File: src/rtl/cdb_arbiter_pkg.sv
// Shared completion-bus types and default sizing for the CDB arbiter.
package cdb_arbiter_pkg;

  localparam int CDB_NUM_FU    = 4;
  localparam int CDB_BUF_DEPTH = 2;

  // Completion packet produced by an FU tail stage, result already stamped.
  typedef struct packed {
    logic [5:0]  rob_idx;
    logic [4:0]  dest_reg;
    logic [31:0] result;
  } EX_COMPLETE_ENTRY;

endpackage

File: src/rtl/cdb_fu_fifo.sv
// Per-FU completion holding FIFO. Pointers wrap naturally; count carries
// one extra bit so that "full" is distinguishable from "empty".
module cdb_fu_fifo
  import cdb_arbiter_pkg::*;
#(
  parameter  int DEPTH = 2,
  localparam int PTR_W = $clog2(DEPTH),
  localparam int CNT_W = PTR_W + 1
) (
  input  logic             clock,
  input  logic             reset,
  input  logic             flush,
  input  logic             push,
  input  logic             pop,
  input  EX_COMPLETE_ENTRY din,
  output EX_COMPLETE_ENTRY dout,
  output logic [CNT_W-1:0] count,
  output logic             full,
  output logic             empty
);

  EX_COMPLETE_ENTRY mem [DEPTH];
  logic [PTR_W-1:0] wr_ptr, rd_ptr;
  logic             do_push, do_pop;

  assign full    = (count == CNT_W'(DEPTH));
  assign empty   = (count == '0);
  assign do_pop  = pop & ~empty;
  // A push into a full FIFO is only taken when the head leaves this cycle.
  assign do_push = push & (~full | do_pop);
  assign dout    = mem[rd_ptr];

  // Storage array; no reset needed, validity is tracked by count.
  always_ff @(posedge clock) begin
    if (do_push) mem[wr_ptr] <= din;
  end

  // Pointer and occupancy bookkeeping; flush empties just like reset.
  always_ff @(posedge clock) begin
    if (reset || flush) begin
      wr_ptr <= '0;
      rd_ptr <= '0;
      count  <= '0;
    end else begin
      if (do_push) wr_ptr <= wr_ptr + PTR_W'(1);
      if (do_pop)  rd_ptr <= rd_ptr + PTR_W'(1);
      count <= count + CNT_W'(do_push) - CNT_W'(do_pop);
    end
  end

endmodule

File: src/rtl/cdb_arbiter.sv
// Common data bus arbiter: buffers FU completions in per-FU FIFOs and
// broadcasts one per cycle, round-robin across FUs.
// Optional feature: define CDB_BYPASS_EN to let a completion arriving at an
// empty, granted FU pass straight to the bus in the same cycle (bus outputs
// then become combinational). Default build registers all bus outputs.
module cdb_arbiter
  import cdb_arbiter_pkg::*;
#(
  parameter  int NUM_FU    = CDB_NUM_FU,
  parameter  int BUF_DEPTH = CDB_BUF_DEPTH,
  localparam int IDX_W     = (NUM_FU > 1) ? $clog2(NUM_FU) : 1,
  localparam int CNT_W     = $clog2(BUF_DEPTH) + 1
) (
  input  logic                               clock,
  input  logic                               reset,
  input  logic                               flush,
  input  logic             [NUM_FU-1:0]      fu_done,
  input  EX_COMPLETE_ENTRY [NUM_FU-1:0]      fu_meta,
  output logic             [NUM_FU-1:0]      fu_full,
  output logic                               cdb_valid,
  output EX_COMPLETE_ENTRY                   cdb_entry,
  output logic             [IDX_W-1:0]       cdb_fu_idx,
  output logic                               overflow
);

  EX_COMPLETE_ENTRY [NUM_FU-1:0]            head;
  logic             [NUM_FU-1:0][CNT_W-1:0] count;
  logic             [NUM_FU-1:0]            empty, fifo_full, req, push, pop, drop, byp;
  logic             [IDX_W-1:0]             rr_ptr, grant_idx, next_ptr;
  logic                                     grant_any;
  EX_COMPLETE_ENTRY                         sel_entry, entry_q;
  logic             [IDX_W-1:0]             idx_q;
  logic                                     valid_q;

  for (genvar i = 0; i < NUM_FU; i++) begin : g_fu
    cdb_fu_fifo #(.DEPTH(BUF_DEPTH)) u_fifo (
      .clock (clock),
      .reset (reset),
      .flush (flush),
      .push  (push[i]),
      .pop   (pop[i]),
      .din   (fu_meta[i]),
      .dout  (head[i]),
      .count (count[i]),
      .full  (fifo_full[i]),
      .empty (empty[i])
    );
    assign fu_full[i] = (count[i] == CNT_W'(BUF_DEPTH));
  end

`ifdef CDB_BYPASS_EN
  // A fresh completion counts as pending even before it is stored.
  assign req       = ~empty | fu_done;
  assign sel_entry = byp[grant_idx] ? fu_meta[grant_idx] : head[grant_idx];
`else
  assign req       = ~empty;
  assign sel_entry = head[grant_idx];
`endif

  // Round-robin search from rr_ptr upward; lowest offset wins, so scan backwards.
  always_comb begin
    logic [IDX_W:0] cand;
    grant_any = 1'b0;
    grant_idx = rr_ptr;
    cand      = '0;
    for (int k = NUM_FU - 1; k >= 0; k--) begin
      cand = {1'b0, rr_ptr} + (IDX_W + 1)'(k);
      if (cand >= (IDX_W + 1)'(NUM_FU)) cand = cand - (IDX_W + 1)'(NUM_FU);
      if (req[cand[IDX_W-1:0]]) begin
        grant_any = 1'b1;
        grant_idx = cand[IDX_W-1:0];
      end
    end
    next_ptr = (grant_idx == IDX_W'(NUM_FU - 1)) ? '0 : grant_idx + IDX_W'(1);
  end

  // Per-FU push/pop steering; everything in a flush cycle is dropped.
  always_comb begin
    pop  = '0;
    push = '0;
    drop = '0;
    byp  = '0;
    for (int i = 0; i < NUM_FU; i++) begin
`ifdef CDB_BYPASS_EN
      byp[i]  = grant_any && (grant_idx == IDX_W'(i)) && empty[i] && !flush;
`endif
      pop[i]  = grant_any && (grant_idx == IDX_W'(i)) && !empty[i] && !flush;
      push[i] = fu_done[i] && !flush && !byp[i];
      drop[i] = push[i] && fifo_full[i] && !pop[i];
    end
  end

  // Grant pointer, broadcast register and sticky overflow flag.
  always_ff @(posedge clock) begin
    if (reset) begin
      rr_ptr   <= '0;
      valid_q  <= 1'b0;
      entry_q  <= '0;
      idx_q    <= '0;
      overflow <= 1'b0;
    end else begin
      overflow <= overflow | (|drop);
      valid_q  <= grant_any & ~flush;
      if (grant_any && !flush) begin
        rr_ptr  <= next_ptr;
        entry_q <= sel_entry;
        idx_q   <= grant_idx;
      end
    end
  end

`ifdef CDB_BYPASS_EN
  assign cdb_valid  = grant_any & ~flush & ~reset;
  assign cdb_entry  = reset ? '0 : (cdb_valid ? sel_entry : entry_q);
  assign cdb_fu_idx = reset ? '0 : (cdb_valid ? grant_idx : idx_q);
`else
  assign cdb_valid  = valid_q;
  assign cdb_entry  = entry_q;
  assign cdb_fu_idx = idx_q;
`endif

endmodule

File: config.mk
export PLATFORM = ihp-sg13g2
export DESIGN_NAME = cdb_arbiter
export DESIGN_NICKNAME = d
export VERILOG_FILES = /design/src/rtl/cdb_arbiter_pkg.sv /design/src/rtl/cdb_fu_fifo.sv /design/src/rtl/cdb_arbiter.sv
export SDC_FILE = /design/constraint.sdc
export NUM_CORES = 1
export LEC_CHECK = 0
export CELL_PAD_IN_SITES_DETAIL_PLACEMENT = 1
export CELL_PAD_IN_SITES_GLOBAL_PLACEMENT = 1
export CORE_UTILIZATION = 40
export CTS_BUF_LIST = sg13g2_buf_8
export CTS_CLUSTER_DIAMETER = 120
export CTS_CLUSTER_SIZE = 5
export DETAILED_ROUTE_END_ITERATION = 10
export DONT_BUFFER_PORTS = 1
export PLACE_DENSITY_LB_ADDON = 0.1
export SYNTH_ARGS = -nofsm -noshare
export SYNTH_HDL_FRONTEND = slang
export SYNTH_SLANG_ARGS = --single-unit
File: constraint.sdc
create_clock -name clock -period 2.2 [get_ports clock]
set_clock_uncertainty 0.05 [all_clocks]
set_input_delay 0.11 -clock clock [delete_from_list [all_inputs] [get_ports clock]]
set_output_delay 0.11 -clock clock [all_outputs]
set_load 0.01 [all_outputs]
==> out/qor.yml, run 1 <==
worst_setup_path:
  required_ns: 2.40
  cp-end-kind: "flip-flop"
  worstSetupEndpoint: "g_fu[0].u_fifo.mem[1][11]"
  arrival_ns: 2.23
  critPathLaunch: "g_fu[0].u_fifo.count[1]"
  worst_setup_path_start_kind: "flip-flop"
  path_max_fanout: 8
  r2r_start: "g_fu[0].u_fifo.count[1]"
  rrSetupSlack_ns: 0.17
  reg2reg_to: "g_fu[0].u_fifo.mem[1][11]"
  r2r_cells: 11
  criticalPathCategory: "flip-flop to flip-flop"
clocking:
  clk_latency_ns: 0.39
  path_clk_slew_ns: 0.03
  cts_tree: "done"
  cts_buffers: 100
  numClockSinks: 413
  cts-root-buf: "buf_8"
  clock_path_buffers: 3
  h-tree-depth: 4
die:
  die_area_um2: 113700
  taps: 0
  die_h_um: 337.2
  die_w_um: 337.2
  start_util_pct: 40.57
  fp.coreArea_um2: 90020
  rows: 79
  ioPinCount: 230
synth:
  ys_top_cells_by_area: "dfrbpq_1 55%, mux2_1 22%, a21oi_1 4.8%"
  yosysWarnings: 1
  synthesis.area_um2: 36520
  synth_flop_cell: "dfrbpq_1"
  yosysSeqAreaShare_pct: 55.40
  synthTopCellsByCount: "452 x mux2_1, 413 x dfrbpq_1, 192 x a21oi_1"
  synth.distinct_cells: 36
  yosysTopAreaCellShare_pct: 55.40
  synth_top_cell_by_area: "dfrbpq_1"
  synth_cells: 1667
  yosysMostFrequentCell: "mux2_1"
  synthesis.area_per_instance_um2: 21.91
  synth_seq_cells: 413
placement:
  port_buffers: 0
  placed_cell_area_um2: 39160
  hpwl_mm: 66.61
  gp_congestion: 0.5119
timing:
  fin_setup_tns_ns: 0
  timing_hold_violations_final: 0
  fmax_ghz: 0.4932
  tightest_slew_ns: 0.5303
  drv_fanout: 1
  min_period_over_period_pct: 92.16
  relSlewSlack_pct: 78.85
  maxSlewViolCount: 0
  finalSetupViolCount: 0
  finalWorstPathRequiredPeriod_ns: 2.028
  hold_ws_ns: 0.06751
  rsz0062_at_grt: "no"
power_and_ir_drop:
  pwr-share-seq_pct: 58.5
  ir_drop_mv: 6.636
  leakagePower_nw: 2943
  power.internal_w: 0.01741
  netSwitchingPower_w: 0.004264
  swShare_pct: 19.67
  power.share.combinational_pct: 13.7
  p_total_w: 0.02168
  p_clk_share_pct: 27.8
  power.density_nw_per_um2: 483.9
layout:
  utilization_pct: 49.77
  drive_above_1_share_pct: 6.989
  nets: 2585
  antenna_cells: 0
  final_area_um2: 44800
  syn_to_final_growth_pct: 22.69
  nFillCells: 5635
route:
  routedWlPerCell_um: 34.78
  drc: 0
  vias: 14080
  drt_iter0_markers: 695
  first_pass_iters: 5
  routed_via_density: 5.825
  antenna_left: 0
  routed_wl_mm: 84.11
global_routing:
  grt_overflow: 0
  grt_first_pass_wirelength_mm: 122.6
  grt_use_total_pct: 9.672
  antenna_found_initial: 0
  grt_max_degree: 17
  grt_pass1_vias: 15300
hold_path:
  hold_path_class: "primary input to flip-flop"
status:
  status: "complete, but fails checks"
  violations: "max-fanout violations"
run:
  maxCapViolCount: 0
-- critical path, cell delays in order (launching register included) --
cell,delay (ns)
dfrbpq_1,0.24
or2_1,0.13
a221oi_1,0.11
o21ai_1,0.12
buf_2,0.12
buf_1,0.08
nand4_1,0.25
nand2_2,0.09
and3_2,0.24
buf_8,0.13
buf_1,0.14
mux2_1,0.19
-- flip-flops by register name, indices dropped and copies added (netlist names), named ones only --
name and flops:
rr_ptr 2, cdb_valid 1, cdb_entry 43, g_fu.u_fifo.mem 344
g_fu.u_fifo.rd_ptr 4, cdb_fu_idx 2, g_fu.u_fifo.wr_ptr 4, overflow 1
g_fu.u_fifo.count 8
-- cells in the final DEF, fill, tap and decap left out --
master,instances
a21o_1,4
a21oi_1,192
a21oi_2,1
a221oi_1,31
a22oi_1,2
and2_1,1
and3_1,2
and3_2,2
and4_1,4
buf_1,155
buf_2,21
buf_4,11
buf_8,125
dfrbpq_1,413
dlygate4sd3_1,179
inv_1,9
inv_2,2
mux2_1,452
nand2_1,74
nand2_2,3
nand2b_1,25
nand3_1,10
nand3b_1,5
nand4_1,3
nor2_1,32
nor2_2,2
nor2b_1,71
nor3_1,3
nor4_1,5
nor4_2,2
o21ai_1,144
or2_1,7
or4_1,2
tiehi,413
xnor2_1,9
xor2_1,2
-- stage by stage --
stage | worst slack [ns] | std cells
2_1_floorplan | 0.5780 | 2079
3_3_place_gp | 0.09836 | 2121
3_5_place_dp | 0.05234 | 2121
4_1_cts | 0.03905 | 2414
5_1_grt | 0.02801 | 2418
6_report | 0.1725 | 2418
-- metal layers --
layer | up-vias | global-route usage, % | wire, um
Metal1 | 7351 | - | -
Metal2 | 6574 | 25.03 | 47820
Metal4 | 0 | 0.3312 | 1574
Metal5 | - | 0 | 0
Metal3 | 159 | 14.35 | 34710
-- worst min path at each step --
stage	from	to	slack [ns]	cells after the start
5_1_grt	flush	g_fu[2].u_fifo.mem[1][42]	0.01	3
3_3_place_gp	reset	cdb_valid	0.12	1
3_5_place_dp	reset	cdb_valid	0.12	1
6_report	flush	cdb_entry[31]	0.07	4
4_1_cts	flush	cdb_entry[31]	0.02	4
2_1_floorplan	fu_meta[0]	g_fu[0].u_fifo.mem[1][0]	0.19	1
-- cells by family after synthesis --
kind of cell,Yosys count,synth area share (%)
compound gates,374,9.817
simple gates,253,6.071
flops,413,55.40
other cells,1,0.01987
buf+inv,163,5.793
mux,452,22.46
xor+xnor,11,0.4372
-- area by class of cell --
cell class | count | area (um^2) | share of cell area (%)
tie cells | 413 | 2997 | 6.690
multi-input cells | 1090 | 14160 | 31.61
inverters | 10 | 56.25 | 0.1255
clock buffers | 113 | 2665 | 5.949
flip-flops and latches | 413 | 20230 | 45.16
clock inverters | 1 | 7.258 | 0.01620
repair buffers | 378 | 4681 | 10.45
-- power groups by stage --
stage          registers, W  logic, W  clock network, W
5_1_grt              0.0128   0.00327           0.00645
4_1_cts              0.0127   0.00299           0.00612
3_5_place_dp         0.0128   0.00271                 0
3_3_place_gp         0.0127   0.00266                 0
2_1_floorplan        0.0125   0.00211                 0
6_report             0.0127   0.00297           0.00603
-- repair_timing --
action                                  4_1_cts  5_1_grt
gates resized for setup                       0        3
hold buffers                                179        0
endpoints found under the hold margin       362        0
endpoints found under the setup margin        0      100
setup buffers                                 0        4
(Power assumes the default switching activity.)
==> inputs of run 2 (changes only) <==
--- a/config.mk
+++ b/config.mk
@@ -17,3 +17,4 @@
 export SYNTH_ARGS = -nofsm -noshare
 export SYNTH_HDL_FRONTEND = slang
 export SYNTH_SLANG_ARGS = --single-unit
+export TNS_END_PERCENT = 5
==> constraint.sdc (replaced) <==
create_clock -name clock -period 1.7 [get_ports clock]
set_clock_uncertainty 0.05 [all_clocks]
set_input_delay 0.085 -clock clock [delete_from_list [all_inputs] [get_ports clock]]
set_output_delay 0.085 -clock clock [all_outputs]
set_load 0.01 [all_outputs]
==> run 2 against run 1 <==
Net effect:
- the flow finishes with violations (max-fanout violations, negative setup slack)
- register-to-register slack got worse by 0.29 ns
- count of clock-buffer cells in the layout unchanged
- sequential cell count unchanged
- combinational power increased by 40%
- power increased by 31%
- clock power increased by 29%
- worst setup slack got worse by 0.29 ns
- critical path depth increased by 2
- final cell count increased by 4.4%
- design area increased by 4.3%
- wire length increased by 0.58%
- critical path type unchanged
- largest cell class unchanged
==> out/qor.yml, run 2 (synthesis gave the netlist of run 1 again) <==
route:
  antenna_left: 0
  routed_via_density: 5.682
  wirelength_metal2_mm: 48.24
  routed-wl-metal4_mm: 1.885
  metal3_length_mm: 34.46
  first_pass_iters: 5
  drc: 0
  routed_wl_mm: 84.59
  drt_iter0_markers: 606
  dr.max_layer_used: "Metal5"
  routedWlPerCell_um: 33.50
  vias: 14350
global_routing:
  grt_overflow: 0
  antenna_found_initial: 0
  grt_max_degree: 17
  grt_first_pass_wirelength_mm: 124.4
  grt_pass1_vias: 15780
  grt_use_total_pct: 9.745
timing:
  min_period_over_period_pct: 106.8
  drv_fanout: 1
  fin_setup_tns_ns: -11.88
  finalSetupViolCount: 220
  finalWorstPathRequiredPeriod_ns: 1.815
  fmax_ghz: 0.5509
  maxSlewViolCount: 0
  setup_ws_ns: -0.1151
  timing_hold_violations_final: 0
  hold_ws_ns: 0.05156
  tightest_slew_ns: 0.3092
  rsz0062_at_grt: "yes"
  relSlewSlack_pct: 87.67
power_and_ir_drop:
  ir_drop_mv: 10.50
  power.internal_w: 0.02279
  p_clk_share_pct: 27.4
  power.density_nw_per_um2: 605.7
  power.share.combinational_pct: 14.7
  pwr-share-seq_pct: 57.9
  swShare_pct: 19.49
  leakagePower_nw: 2848
  netSwitchingPower_w: 0.005519
worst_setup_path:
  r2r_start: "g_fu[0].u_fifo.count[0]"
  cp-end-kind: "flip-flop"
  cpMaxStageDelayCell: "dfrbpq_2"
  r2r_cells: 13
  rrSetupSlack_ns: -0.12
  reg2reg_to: "g_fu[0].u_fifo.mem[0][29]"
  path_max_fanout: 8
  cpMostUsedCell: "buf_4"
  cpPeakStageDelay_ns: 0.20
  required_ns: 1.90
  criticalPathCategory: "flip-flop to flip-flop"
  worst_setup_path_start_kind: "flip-flop"
  arrival_ns: 2.02
  path_cells: "or2_2 > a221oi_1 > buf_1 > o21ai_1 > buf_2 > buf_1 > nand4_1 > buf_4 > nand2_2 > nand3b_1 > buf_4 > buf_4 > mux2_1"
clocking:
  numClockSinks: 413
  cts-root-buf: "buf_8"
  path_clk_slew_ns: 0.03
  clock_path_buffers: 3
  cts_buffers: 100
  h-tree-depth: 4
  cts_tree: "done"
  clk_latency_ns: 0.38
layout:
  nets: 2692
  syn_to_final_growth_pct: 28.02
  regMostFlops: "g_fu.u_fifo.mem"
  final_common_cell: "mux2_1"
  layout_common_cells: "452 x mux2_1, 413 x tiehi, 406 x dfrbpq_1, 191 x a21oi_1, 179 x dlygate4sd3_1"
  drive_above_1_share_pct: 10.89
  largest_register_ffs: 344
  antenna_cells: 0
  final_cells: 2525
  final_area_um2: 46750
  regArea_um2: 20250
  multi_input_area_um2: 14210
  nFillCells: 5560
status:
  violations: "max-fanout violations, negative setup slack"
  status: "complete, but fails checks"
die:
  die_area_um2: 113700
  die_h_um: 337.2
  start_util_pct: 40.57
  taps: 0
  rows: 79
  fp.coreArea_um2: 90020
  die_w_um: 337.2
  ioPinCount: 230
hold_path:
  whs_endpoint: "cdb_entry[20]"
  min-delay-start: "flush"
  hold_path_class: "primary input to flip-flop"
  holdPathStages: 4
placement:
  placed_cell_area_um2: 40400
  placed_cells: 2181
  port_buffers: 0
  dpl_worst_slack_ns: -0.2932
  gp_congestion: 0.5052
  hpwl_mm: 67.07
run:
  maxCapViolCount: 0
run 2: cell count changes in the layout (fill, tap and decap cells not counted), sizes merged:
cell	before	now
buf	312	419
run 2: per-layer routing:
layer   vias to the layer above  track usage, %
Metal2                     6581           25.31
Metal4                        4          0.1600
Metal1                     7577               -
Metal5                        -               0
Metal3                      184           14.52
run 2: layout make-up:
class,count,share of cell area [%]
clock inverter,1,0.01552
clock buffer,113,5.701
multi-input combinational,1090,30.40
tie,413,6.412
inverter,10,0.1281
sequential,413,43.31
timing repair buffer,485,14.03
run 2: what timing repair did:
action                                  CTS  global route
endpoints found under the setup margin  265           401
hold endpoints to repair                362             1
hold buffers                            178             1
gates cloned                              0             0
gates resized for setup                  34            29
setup buffers                            39            23
pin swaps                                22            21
run 2: worst max-delay path by stage:
| stage | from | to | slack, ns | cells past startpoint |
|---|---|---|---|---|
| final | g_fu[0].u_fifo.count[0] | g_fu[0].u_fifo.mem[0][29] | -0.12 | 13 |
| after global placement | g_fu[0].u_fifo.count[0] | cdb_entry[23] | -0.15 | 11 |
| after detailed placement | g_fu[0].u_fifo.count[0] | g_fu[2].u_fifo.mem[0][0] | -0.29 | 11 |
| after CTS | g_fu[0].u_fifo.count[1] | overflow | -0.05 | 15 |
| after global routing | g_fu[0].u_fifo.count[0] | g_fu[0].u_fifo.mem[0][25] | -0.22 | 13 |
| after floorplan | g_fu[2].u_fifo.count[0] | g_fu[0].u_fifo.mem[1][10] | 0.08 | 13 |
run 2: metrics by stage:
step	total power, W	util (%)
final	0.02831	51.93
after global routing	0.02945	51.93
after CTS	0.02842	51.57
after detailed placement	0.02023	44.88
after global placement	0.02009	44.87
after floorplan	0.01892	-
run 2: power by group through the flow:
stage	combinational [W]	clock [W]	sequential [W]
after global placement	0.00362	0	0.0165
after global routing	0.00457	0.00830	0.0166
after detailed placement	0.00369	0	0.0165
after floorplan	0.00273	0	0.0162
after CTS	0.00411	0.00787	0.0164
final	0.00416	0.00775	0.0164
run 2: critical path: cells and delay by family (launching register included):
family / cells / cell delay (ns)
AOI/OAI and AO/OA: 2 / 0.25
buffers and inverters: 6 / 0.70
DFF: 1 / 0.20
muxes: 1 / 0.16
and+or+nand+nor: 4 / 0.34
==> inputs of run 3 (changes only) <==
--- a/config.mk
+++ b/config.mk
@@ -14,6 +14,7 @@
 export DETAILED_ROUTE_END_ITERATION = 10
 export DONT_BUFFER_PORTS = 1
 export PLACE_DENSITY_LB_ADDON = 0.1
+export SKIP_LAST_GASP = 1
 export SYNTH_ARGS = -nofsm -noshare
 export SYNTH_HDL_FRONTEND = slang
 export SYNTH_SLANG_ARGS = --single-unit
==> run 3 against run 2 <==
Net effect:
- the flow still finishes with violations (max-fanout violations, negative setup slack)
- combinational power about the same
- critical endpoint is now cdb_entry[23]
- sequential power about the same
- critical path depth unchanged
- final cell count about the same
- non-clock buffer count up 2
- register-to-register slack worse by 0.02 ns
- design area about the same
- largest power group unchanged
- global-route usage about the same
- wire length up 0.11%
- utilization about the same
- power about the same
- hold slack worse by 0.033 ns
==> out/qor.yml, run 3 (synthesis gave the netlist of run 1 again) <==
status:
  status: "complete, but fails checks"
  violations: "max-fanout violations, negative setup slack"
placement:
  port_buffers: 0
  gp_congestion: 0.5052
  hpwl_mm: 67.07
route:
  drc: 0
  routed_via_density: 5.676
  metal3_length_mm: 34.53
  routedWlPerCell_um: 33.51
  routed-wl-metal4_mm: 1.503
  routed_wl_mm: 84.68
  drt_iter0_markers: 636
  antenna_left: 0
  vias: 14340
  wirelength_metal2_mm: 48.65
  first_pass_iters: 4
timing:
  hold_ws_ns: 0.01823
  tightest_slew_ns: 0.4068
  relSlewSlack_pct: 83.78
  min_period_over_period_pct: 108.1
  fmax_ghz: 0.5441
  finalSetupViolCount: 230
  maxSlewViolCount: 0
  timing_hold_violations_final: 0
  drv_fanout: 1
  rsz0062_at_grt: "yes"
  finalWorstPathRequiredPeriod_ns: 1.838
  setup_ws_ns: -0.1379
die:
  fp.coreArea_um2: 90020
  rows: 79
  die_area_um2: 113700
  die_w_um: 337.2
  die_h_um: 337.2
  taps: 0
  start_util_pct: 40.57
  ioPinCount: 230
power_and_ir_drop:
  ir_drop_mv: 10.80
  leakagePower_nw: 2848
  power.density_nw_per_um2: 606.3
worst_setup_path:
  critPathTopFamily: "buffers and inverters"
  rrSetupSlack_ns: -0.14
  crit_cells: 13
  path_buf_inv: 7
  cp-end-kind: "flip-flop"
  cpPeakStageDelay_ns: 0.20
  critPathLaunch: "g_fu[0].u_fifo.count[0]"
  required_ns: 1.90
  cpMostUsedCell: "buf_8"
  path_cells: "or2_2 > a221oi_1 > buf_1 > o21ai_1 > buf_2 > buf_8 > buf_8 > buf_16 > buf_8 > buf_8 > o21ai_1 > o21ai_1 > a21oi_1"
  r2r_cells: 13
  cpMaxStageDelayCell: "dfrbpq_2"
  criticalPathCategory: "flip-flop to flip-flop"
  path_max_fanout: 8
  worst_setup_path_start_kind: "flip-flop"
  r2r_start: "g_fu[0].u_fifo.count[0]"
  arrival_ns: 2.04
  worstSetupEndpoint: "cdb_entry[23]"
  reg2reg_to: "cdb_entry[23]"
run:
  maxCapViolCount: 0
global_routing:
  grt_use_total_pct: 9.741
  antenna_found_initial: 0
  grt_pass1_vias: 15780
  grt_overflow: 0
  grt_max_degree: 17
  grt_first_pass_wirelength_mm: 124.4
layout:
  antenna_cells: 0
  drive_above_1_share_pct: 10.45
  largest_register_ffs: 344
  final_common_cell: "mux2_1"
  nFillCells: 5575
  syn_to_final_growth_pct: 27.90
  regArea_um2: 20240
  utilization_pct: 51.89
  multi_input_area_um2: 14220
  layout_common_cells: "452 x mux2_1, 413 x tiehi, 407 x dfrbpq_1, 189 x a21oi_1, 184 x buf_1"
  regMostFlops: "g_fu.u_fifo.mem"
  nets: 2694
clocking:
  cts_tree: "done"
  cts_buffers: 100
  clk_latency_ns: 0.39
  clock_path_buffers: 3
  path_clk_slew_ns: 0.03
  h-tree-depth: 4
  cts-root-buf: "buf_8"
  numClockSinks: 413
hold_path:
  holdPathStages: 4
  hold_path_class: "primary input to flip-flop"
-- run 3: area by class of cell --
cell class / instances / share of cell area [%]
repair buffers: 487 / 13.95
inverters: 10 / 0.1282
flip-flops and latches: 413 / 43.34
clock inverters: 1 / 0.01554
tie cells: 413 / 6.417
clock buffers: 113 / 5.706
multi-input cells: 1090 / 30.44
-- run 3: power breakdown --
group | internal (W) | switching [W]
sequential | 0.0157 | 0.000755
combinational | 0.00228 | 0.00188
clock | 0.00485 | 0.00290
total | 0.0228 | 0.00553
-- run 3: worst min-delay path by stage --
stage                           from                        to
after CTS                      flush                  overflow
after floorplan           fu_meta[0]  g_fu[0].u_fifo.mem[1][0]
final                          flush             cdb_entry[20]
after global routing           flush             cdb_entry[36]
after detailed placement       reset                 rr_ptr[1]
after global placement         reset                 rr_ptr[0]
-- run 3: metrics by stage --
| step | power (W) | setup slack, ns | setup TNS (ns) | std cells | instance area [um^2] |
|---|---|---|---|---|---|
| 2_1_floorplan | 0.01892 | 0.07799 | 0 | 2079 | 39510 |
| 3_3_place_gp | 0.02009 | -0.1510 | -6.767 | 2180 | 40390 |
| 3_5_place_dp | 0.02023 | -0.2932 | -12.73 | 2181 | 40400 |
| 4_1_cts | 0.02841 | -0.05913 | -4.089 | 2511 | 46340 |
| 5_1_grt | 0.02944 | -0.2127 | -42.70 | 2527 | 46710 |
| 6_report | 0.02832 | -0.1379 | -12.56 | 2527 | 46710 |
-- run 3: timing repair --
item,in CTS,in global routing
pin swaps,16,25
endpoints found under the hold margin,362,1
hold buffers,178,1
setup endpoints to repair,265,402
resized for setup,18,30
setup buffers,39,27
-- run 3: worst reg2reg max path, delay by kind of cell (launching register included) --
kind / cells / stage delay [ns]
buf+inv: 7 / 0.65
compound gates: 5 / 0.65
flops: 1 / 0.20
simple gates: 1 / 0.17
-- run 3: per-layer routing --
metal   global-route usage [%]  part of all wire (%)
Metal2                   25.35                    57
Metal3                   14.51                    41
Metal4                  0.1265                   1.8
Metal5                       0                     0
